===== config.mk =====
export PLATFORM = ihp-sg13g2
export DESIGN_NAME = imem_uart_loader
export DESIGN_NICKNAME = d
export VERILOG_FILES = /design/src/rtl/imem_uart_loader.sv
export SDC_FILE = /design/constraint.sdc
export NUM_CORES = 1
export LEC_CHECK = 0
export BUFFER_PORTS_ARGS = -buffer_cell sg13g2_buf_4
export CAP_MARGIN = 10
export CELL_PAD_IN_SITES_DETAIL_PLACEMENT = 1
export CELL_PAD_IN_SITES_GLOBAL_PLACEMENT = 2
export CORE_AREA = 18 18 222 174
export DETAILED_ROUTE_END_ITERATION = 6
export DIE_AREA = 0 0 240 192
export PLACE_DENSITY = 0.86
export SLEW_MARGIN = 10
export SYNTH_ARGS = -nofsm -noshare
export SYNTH_HDL_FRONTEND = slang
export SYNTH_SLANG_ARGS = --single-unit

===== constraint.sdc =====
create_clock -name clk -period 3.8 [get_ports clk]
set_input_delay 0.38 -clock clk [delete_from_list [all_inputs] [get_ports clk]]
set_output_delay 0.38 -clock clk [all_outputs]
set_load 0.02 [all_outputs]

===== src/rtl/imem_uart_loader.sv =====
// UART boot loader: frames SYNC,LEN_HI,LEN_LO,data,CHK into instruction RAM words.
// Holds the CPU in reset until a frame with a matching XOR checksum has loaded.
module imem_uart_loader #(
    parameter int unsigned MAX_WORDS      = 256,
    parameter int unsigned TIMEOUT_CYCLES = 1000000,
    parameter logic [7:0]  SYNC_BYTE      = 8'hA5
) (
    input  logic        clk,
    input  logic        reset,
    input  logic [7:0]  rx_data,
    input  logic        rx_valid,
    input  logic        reload,
    output logic        mem_we,
    output logic [30:0] mem_addr,
    output logic [31:0] mem_wdata,
    output logic        cpu_hold,
    output logic        load_done,
    output logic        load_err,
    output logic [15:0] word_cnt
);

    localparam logic [15:0] MaxW = 16'(MAX_WORDS);
    localparam logic [31:0] Tmo  = 32'(TIMEOUT_CYCLES);

    typedef enum logic [2:0] {
        S_IDLE,
        S_LEN_HI,
        S_LEN_LO,
        S_DATA,
        S_CHECK,
        S_DONE,
        S_ERR
    } state_e;

    state_e      state_q, state_d;
    logic [15:0] len_q, len_d;
    logic [15:0] cnt_q, cnt_d;
    logic [7:0]  chk_q, chk_d;
    logic [31:0] word_q, word_d;
    logic [1:0]  idx_q, idx_d;
    logic        we_q, we_d;
    logic [30:0] addr_q, addr_d;
    logic [31:0] wdata_q, wdata_d;
    logic [31:0] tmo_q, tmo_d;

    logic        active;
    logic [15:0] len_full;
    logic [31:0] word_next;
    logic [15:0] cnt_next;

    assign active    = (state_q == S_LEN_HI) || (state_q == S_LEN_LO) ||
                       (state_q == S_DATA)   || (state_q == S_CHECK);
    assign len_full  = {len_q[15:8], rx_data};
    assign word_next = {word_q[23:0], rx_data};
    assign cnt_next  = cnt_q + 16'd1;

    always_comb begin
        state_d = state_q;
        len_d   = len_q;
        cnt_d   = cnt_q;
        chk_d   = chk_q;
        word_d  = word_q;
        idx_d   = idx_q;
        we_d    = 1'b0;
        addr_d  = addr_q;
        wdata_d = wdata_q;
        tmo_d   = 32'd0;

        if (active && !rx_valid) begin
            tmo_d = tmo_q + 32'd1;
        end

        unique case (state_q)
            S_IDLE: begin
                if (rx_valid && rx_data == SYNC_BYTE) begin
                    state_d = S_LEN_HI;
                end
            end
            S_LEN_HI: begin
                if (rx_valid) begin
                    len_d   = {rx_data, len_q[7:0]};
                    state_d = S_LEN_LO;
                end
            end
            S_LEN_LO: begin
                if (rx_valid) begin
                    len_d = len_full;
                    cnt_d = 16'd0;
                    chk_d = 8'd0;
                    idx_d = 2'd0;
                    if (len_full == 16'd0) begin
                        state_d = S_CHECK;
                    end else if (len_full > MaxW) begin
                        state_d = S_ERR;
                    end else begin
                        state_d = S_DATA;
                    end
                end
            end
            S_DATA: begin
                if (rx_valid) begin
                    word_d = word_next;
                    chk_d  = chk_q ^ rx_data;
                    idx_d  = idx_q + 2'd1;
                    // Write is registered so it lands the cycle after the 4th byte
                    if (idx_q == 2'd3) begin
                        we_d    = 1'b1;
                        addr_d  = {13'b0, cnt_q, 2'b00};
                        wdata_d = word_next;
                        cnt_d   = cnt_next;
                        if (cnt_next == len_q) begin
                            state_d = S_CHECK;
                        end
                    end
                end
            end
            S_CHECK: begin
                if (rx_valid) begin
                    state_d = (rx_data == chk_q) ? S_DONE : S_ERR;
                end
            end
            S_DONE, S_ERR: begin
                if (reload) begin
                    state_d = S_IDLE;
                    cnt_d   = 16'd0;
                end
            end
            default: state_d = S_IDLE;
        endcase

        if (active && !rx_valid && (tmo_q + 32'd1 >= Tmo)) begin
            state_d = S_ERR;
            tmo_d   = 32'd0;
        end
    end

    always_ff @(posedge clk or posedge reset) begin
        if (reset) begin
            state_q <= S_IDLE;
            len_q   <= 16'd0;
            cnt_q   <= 16'd0;
            chk_q   <= 8'd0;
            word_q  <= 32'd0;
            idx_q   <= 2'd0;
            we_q    <= 1'b0;
            addr_q  <= 31'd0;
            wdata_q <= 32'd0;
            tmo_q   <= 32'd0;
        end else begin
            state_q <= state_d;
            len_q   <= len_d;
            cnt_q   <= cnt_d;
            chk_q   <= chk_d;
            word_q  <= word_d;
            idx_q   <= idx_d;
            we_q    <= we_d;
            addr_q  <= addr_d;
            wdata_q <= wdata_d;
            tmo_q   <= tmo_d;
        end
    end

    assign mem_we    = we_q;
    assign mem_addr  = addr_q;
    assign mem_wdata = wdata_q;
    assign word_cnt  = cnt_q;
    assign cpu_hold  = (state_q != S_DONE);
    assign load_done = (state_q == S_DONE);
    assign load_err  = (state_q == S_ERR);

endmodule


==> flow_summary_export.csv, run 1 <==
group,metric,value,unit
placement,dp_hpwl,18.4,mm
clocking,cts_hold_buf,0,
synthesis,yosysWarnings,1,
sta,tightest_slew,491,ps
drt,routed_via_density,6.36,
run,cap_violations,0,
worst_hold_path,min_from,"rx_data[7]",
worst_setup_path,start_kind,"flip-flop",
clocking,clk_latency,380,ps
pwr,power.density,359,nW/um2
sta,finalHoldViolations,0,
global_routing,track_usage,7.48,%
global_routing,metal3_usage,11.2,%
global_routing,grt_busiest_layer,"Metal2",
cells_and_area,fin_nets,781,
synthesis,synth_cells,639,
worst_setup_path,cp_num_buf_inv,4,
clocking,tritoncts,"done",
clocking,cts_sinks,138,
synthesis,synth_area,12300,um2
worst_setup_path,setup.worst_path.end,"mem_wdata[10]$_DFFE_PP0P_",
pwr,peakVddDrop,0.00416,V
placement,globalplace.congestion,0.477,
clocking,cts_buffer_depth,3,
synthesis,yosys.area.top_type,"dfrbpq_1",
sta,holdWs,214,ps
sta,min_period,2240,ps
die,io_pins,95,
global_routing,antenna_found_initial,0,
worst_setup_path,critical_path_required,4050,ps
synthesis,yosysUniqueCellTypes,36,
synthesis,synthTopCellsByCount,"dfrbpq_1 (138), mux2_1 (81), o21ai_1 (66), nor2_1 (55), buf_1 (46)",
global_routing,grt_overflow,0,
worst_setup_path,reg2reg_slack,1560,ps
global_routing,grt_pass1_vias,5357,
global_routing,grt_max_degree,17,
sta,tns,0,ps
worst_setup_path,cp_cell_sequence,"buf_1 -> xor2_1 -> a22oi_1 -> or2_1 -> buf_1 -> buf_1 -> buf_1 -> mux2_1",
cells_and_area,regArea,6760,um2
sta,post-route-period-util,59.1,%
synthesis,synth.avg_cell_area,19.2,um2
sta,drv_fanout,1,
clocking,post-cts-setup-buffers,0,
die,dieArea,46100,um2
drt,drt_iter0_markers,241,
worst_setup_path,r2r_end,"mem_wdata[10]$_DFFE_PP0P_",
worst_setup_path,worstReg2RegStart,"state_q[0]$_DFFE_PP0P_",
worst_setup_path,crit_top_cell,"buf_1",
die,dieHeight,192,um
synthesis,yosys.area.top_type_share,55.0,%
sta,skew,11.7,ps
clocking,root_buffer,"buf_8",
synthesis,synth_top_flop_cell,"dfrbpq_1",
cells_and_area,diodes,0,
cells_and_area,drive_gt1_share,17.6,%
clocking,cts_resized,0,
synthesis,yosysMostFrequentCell,"dfrbpq_1",
drt,ant_nets,0,
die,core,31500,um2
sta,fmax,0.445,GHz
die,die_w,240,um
worst_setup_path,crit_arrival,2490,ps
die,start_util,39.0,%
clocking,clk_pin_slew,30,ps
die,nWellTaps,0,
status,violations,"max-fanout violations",
worst_setup_path,crit_family,"buffers and inverters",
synthesis,ys_ff_latch,138,
drt,wl_per_cell,32.9,um
cells_and_area,fillers,2027,
global_routing,grt_pass1_wl,39.5,mm
cells_and_area,area_growth,20.4,%
synthesis,ys_top_cells_by_area,"dfrbpq_1 (55%), mux2_1 (12%), o21ai_1 (4.9%), nor2_1 (3.2%), buf_1 (2.7%)",
sta,worst_slew_margin_rel,80.4,%
worst_setup_path,cp.depth,8,
worst_setup_path,crit_type,"reg -> reg",
worst_setup_path,path_max_fanout,8,
placement,portBuffers,79,
drt,drt_wl_total,25.6,mm
clocking,cts_inserted_buffers,49,
status,status,"complete, but fails checks",
worst_setup_path,critPathCaptureType,"flip-flop",
worst_setup_path,r2r_cells,8,
cells_and_area,multi_input_comb_area,4740,um2
drt,drcViolationCount,0,
worst_setup_path,crit_slowest_cell,"a22oi_1",
drt,drt-pass1-iter-count,4,
sta,rsz0062_at_grt,"no",
pwr,leakagePower,1090,nW
die,rows,41,
global_routing,grt_use_metal2,19.7,%
worst_setup_path,max_stage_delay,330,ps
global_routing,metal4_usage,0,%
sta,drv_slew,0,
synthesis,seq_area_frac_synth,55.0,%
worst_hold_path,min_path_type,"in -> reg",
worst_setup_path,setup.worst_path.start,"state_q[0]$_DFFE_PP0P_",
clocking,htree_levels,5,
sta,finalSetupViolCount,0,
drt,via_count,4944,
-- worst reg2reg max path, delay by kind of cell, from the launching register on --
| family | cells | stage delay, ps |
|---|---|---|
| xor+xnor | 1 | 110 |
| simple gates | 1 | 250 |
| mux | 1 | 220 |
| flops | 1 | 250 |
| buf+inv | 4 | 950 |
| compound gates | 1 | 330 |
-- cell type report --
cell class	count	share of cell area [%]
Inverter	17	0.637
Multi-Input combinational cell	415	32.0
Timing Repair Buffer	133	10.4
Clock inverter	10	0.368
Clock buffer	49	10.2
Sequential cell	138	45.7
Tie cell	15	0.735
-- through the flow --
| step | instances | setup slack (ps) | total power, mW | util, % | instance area, um2 |
|---|---|---|---|---|---|
| floorplan | 653 | 856 | 3.18 | - | 12400 |
| global placement | 718 | 1680 | 3.45 | 42.0 | 13200 |
| detailed placement | 718 | 1580 | 3.50 | 42.0 | 13200 |
| CTS | 777 | 1570 | 5.33 | 46.9 | 14800 |
| global route | 777 | 1390 | 5.51 | 46.9 | 14800 |
| finish | 777 | 1560 | 5.31 | 46.9 | 14800 |
-- flip-flops by register name, summed over array words and instances, names as in the netlist --
register and cells:
mem_wdata 32, word_q 24, tmo_q 20, len_q 16
mem_addr 16, word_cnt 16, chk_q 8, state_q 3
idx_q 2, mem_we 1
-- metal layers --
metal	part of all wire (%)	wire length [um]	vias to the layer above
Metal5	0	0	-
Metal4	1.1	283	0
Metal3	42	10800	51
Metal2	57	14500	2349
Metal1	-	-	2544
-- where the power goes --
part | internal [mW] | switching (mW)
sequential | 2.44 | 0.180
clock | 1.25 | 0.548
combinational | 0.421 | 0.458
total | 4.12 | 1.19
-- placed cells by master, fill, tap and decap left out, types with 22 or more instances in the layout --
cell type,Yosys,routed
o21ai_1,66,66
nor2_1,55,55
dfrbpq_1,138,138
buf_4,8,79
buf_8,8,33
buf_1,46,54
nand3_1,22,22
inv_1,16,26
nand2_1,34,34
mux2_1,81,81
-- cell families (layout without fill, tap and decap cells) --
kind of cell / Yosys count / after routing / synth area share (%)
buffers and inverters: 85 / 209 / 6.40
and+or+nand+nor: 197 / 197 / 14.2
other: 1 / 15 / 0.0590
xor gates and xnor gates: 37 / 37 / 4.37
muxes: 84 / 84 / 12.4
AOI/OAI and AO/OA: 97 / 97 / 7.52
DFF: 138 / 138 / 55.0
-- worst min-delay path by stage --
stage | endpoint | slack (ps) | depth (start not counted)
after floorplan | word_q[14]$_DFFE_PP0P_ | 270 | 2
after global placement | mem_wdata[14]$_DFFE_PP0P_ | 280 | 2
after detailed placement | mem_addr[11]$_DFFE_PP0P_ | 290 | 2
after CTS | mem_wdata[2]$_DFFE_PP0P_ | 190 | 2
after global routing | word_q[2]$_DFFE_PP0P_ | 180 | 2
final | mem_wdata[7]$_DFFE_PP0P_ | 210 | 2
Power figures use the tool's default switching activity.
==> inputs of run 2 (changes only) <==
--- a/config.mk
+++ b/config.mk
@@ -9,10 +9,10 @@
 export CAP_MARGIN = 10
 export CELL_PAD_IN_SITES_DETAIL_PLACEMENT = 1
 export CELL_PAD_IN_SITES_GLOBAL_PLACEMENT = 2
-export CORE_AREA = 18 18 222 174
+export CORE_AREA = 18 18 233 183
 export DETAILED_ROUTE_END_ITERATION = 6
-export DIE_AREA = 0 0 240 192
-export PLACE_DENSITY = 0.86
+export DIE_AREA = 0 0 251 201
+export PLACE_DENSITY = 0.82
 export SLEW_MARGIN = 10
 export SYNTH_ARGS = -nofsm -noshare
 export SYNTH_HDL_FRONTEND = slang
==> constraint.sdc (replaced) <==
create_clock -name clk -period 1.9 [get_ports clk]
set_input_delay 0.19 -clock clk [delete_from_list [all_inputs] [get_ports clk]]
set_output_delay 0.19 -clock clk [all_outputs]
set_load 0.02 [all_outputs]
==> run 2 against run 1 <==
The run still ends with max-fanout violations unresolved. Hold slack worse by 160 ps. Count of clock-buffer cells in the layout stayed put. Sequential power grew 100%. Clock skew is 8.0 ps higher. Register-to-register slack lost 1400 ps. Setup slack worse by 1400 ps. Routed wire length up 0.31%. Largest power group unchanged. Utilization shrank 3.8 points. Design area increased by 1.6%. Combinational power up 100%.
==> flow_summary_export.csv, run 2 (same netlist as run 1, synthesis figures left out) <==
group,metric,value,unit
status,status,"complete, but fails checks",
die,nWellTaps,0,
pwr,leakagePower,1280,nW
sta,post-route-period-util,92.0,%
worst_setup_path,max_stage_delay,320,ps
pwr,switchingPower,2.34,mW
pwr,pwr-share-clk,33.8,%
drt,ant_nets,0,
clocking,cts_hold_buf,0,
global_routing,grt_pass1_vias,5488,
pwr,peakVddDrop,0.0160,V
run,cap_violations,0,
die,rows,43,
sta,finalSetupViolCount,0,
clocking,root_buffer,"buf_8",
die,dieHeight,201,um
sta,fmax,0.572,GHz
cells_and_area,fillers,2267,
worst_setup_path,setup.worst_path.start,"word_cnt[4]$_DFFE_PP0P_",
sta,tns,0,ps
drt,wl_per_cell,32.1,um
worst_setup_path,crit_top_cell,"a221oi_1",
sta,tightest_slew,476,ps
global_routing,grt_max_degree,17,
sta,rsz0062_at_grt,"no",
cells_and_area,diodes,0,
worst_setup_path,r2r_cells,7,
clocking,cts_inserted_buffers,49,
worst_setup_path,worstReg2RegStart,"word_cnt[4]$_DFFE_PP0P_",
worst_setup_path,start_kind,"flip-flop",
global_routing,antenna_found_initial,0,
worst_setup_path,setup.worst_path.end,"state_q[0]$_DFFE_PP0P_",
worst_setup_path,crit_arrival,1990,ps
clocking,cts_resized,0,
die,core,34900,um2
pwr,power.density,705,nW/um2
worst_hold_path,min_path_type,"in -> reg",
placement,globalplace.congestion,0.473,
pwr,swShare,22.1,%
worst_setup_path,crit_slowest_cell,"nand4_1",
pwr,p_int,8.26,mW
worst_setup_path,reg2reg_slack,150,ps
sta,min_period,1750,ps
cells_and_area,final_cell_mix,"dfrbpq_1 (138), mux2_1 (81), buf_4 (79)",
clocking,clk_pin_slew,30,ps
clocking,tritoncts,"done",
pwr,p_comb_share,16.6,%
placement,portBuffers,79,
worst_setup_path,cp_cell_sequence,"nand4_1 -> nor3_1 -> a21oi_1 -> a221oi_1 -> nor4_1 -> a221oi_1 -> or2_1",
sta,setup_ws,152,ps
worst_setup_path,critPathCaptureType,"flip-flop",
worst_setup_path,cp.depth,7,
drt,drt-pass1-iter-count,4,
clocking,clk_latency,380,ps
sta,drv_slew,0,
cells_and_area,drive_gt1_share,18.5,%
sta,skew,19.7,ps
placement,dp_hpwl,19.1,mm
status,violations,"max-fanout violations",
drt,via_count,5045,
placement,post-place-ws,154,ps
die,io_pins,95,
drt,drcViolationCount,0,
die,start_util,35.3,%
clocking,cts_sinks,138,
cells_and_area,layout_commonest_cell,"dfrbpq_1",
die,dieArea,50500,um2
cells_and_area,multi_input_comb_area,4740,um2
drt,routed_via_density,6.31,
pwr,pwr-share-seq,49.5,%
sta,drv_fanout,1,
global_routing,grt_overflow,0,
worst_setup_path,r2r_end,"state_q[0]$_DFFE_PP0P_",
worst_setup_path,critical_path_required,2150,ps
clocking,cts_buffer_depth,3,
die,die_w,251,um
drt,drt_iter0_markers,228,
sta,finalHoldViolations,0,
worst_setup_path,crit_family,"simple AND/OR/NAND/NOR gates",
cells_and_area,largest_register_ffs,32,
clocking,post-cts-setup-buffers,0,
global_routing,grt_pass1_wl,39.5,mm
worst_setup_path,crit_type,"reg -> reg",
sta,worst_slew_margin_rel,81.0,%
cells_and_area,fin_nets,803,
global_routing,track_usage,6.78,%
clocking,htree_levels,5,
cells_and_area,area_growth,22.3,%
drt,drt_wl_total,25.7,mm
cells_and_area,regArea,6760,um2
worst_setup_path,path_max_fanout,8,
worst_setup_path,cp_num_buf_inv,0,
-- run 2: cell count changes in the layout (fill, tap and decap cells not counted), sizes merged --
| cell | change |
|---|---|
| buf | +16 |
| dlygate4sd3 | +6 |
-- run 2: area by class of cell --
type | instances | share of cell area [%]
Sequential cell | 138 | 45.0
Inverter | 17 | 0.639
Clock inverter | 10 | 0.362
Tie cell | 15 | 0.724
Clock buffer | 49 | 10.0
Multi-Input combinational cell | 415 | 31.5
Timing Repair Buffer | 155 | 11.8
-- run 2: routing by layer --
layer / share of wire [%] / global-route usage (%) / wire length [um]
Metal2: 55 / 17.1 / 14100
Metal3: 44 / 10.7 / 11200
Metal4: 1.5 / 0.0525 / 393
Metal5: 0 / 0 / 0
-- run 2: how the worst min path moves through the flow --
| stage | startpoint | endpoint | slack (ps) | cells after the start |
|---|---|---|---|---|
| after global placement | mem_addr[11]$_DFFE_PP0P_ | mem_addr[11]$_DFFE_PP0P_ | 280 | 2 |
| after global routing | rx_data[0] | mem_wdata[0]$_DFFE_PP0P_ | 30 | 2 |
| after floorplan | word_q[14]$_DFFE_PP0P_ | word_q[14]$_DFFE_PP0P_ | 270 | 2 |
| after detailed placement | mem_addr[11]$_DFFE_PP0P_ | mem_addr[11]$_DFFE_PP0P_ | 280 | 2 |
| after CTS | rx_data[2] | mem_wdata[2]$_DFFE_PP0P_ | 4 | 2 |
| final | rx_data[0] | mem_wdata[0]$_DFFE_PP0P_ | 60 | 2 |
-- run 2: power by group through the flow --
stage                     registers (mW)  clock network, mW  logic (mW)
after global placement              5.25                  0        1.70
after global routing                5.32               3.77        1.93
after floorplan                     5.25                  0        1.09
final                               5.25               3.58        1.76
after detailed placement            5.28                  0        1.74
after CTS                           5.26               3.62        1.77
-- run 2: metrics by stage --
step | area, um2 | util, % | power, mW | hold WS [ps] | cells
2_1_floorplan | 12400 | - | 6.33 | 272 | 653
3_3_place_gp | 13400 | 38.4 | 6.95 | 280 | 734
3_5_place_dp | 13400 | 38.4 | 7.02 | 284 | 734
4_1_cts | 14900 | 42.8 | 10.7 | 4.06 | 793
5_1_grt | 15000 | 43.1 | 11.0 | 26.3 | 799
6_report | 15000 | 43.1 | 10.6 | 55.8 | 799
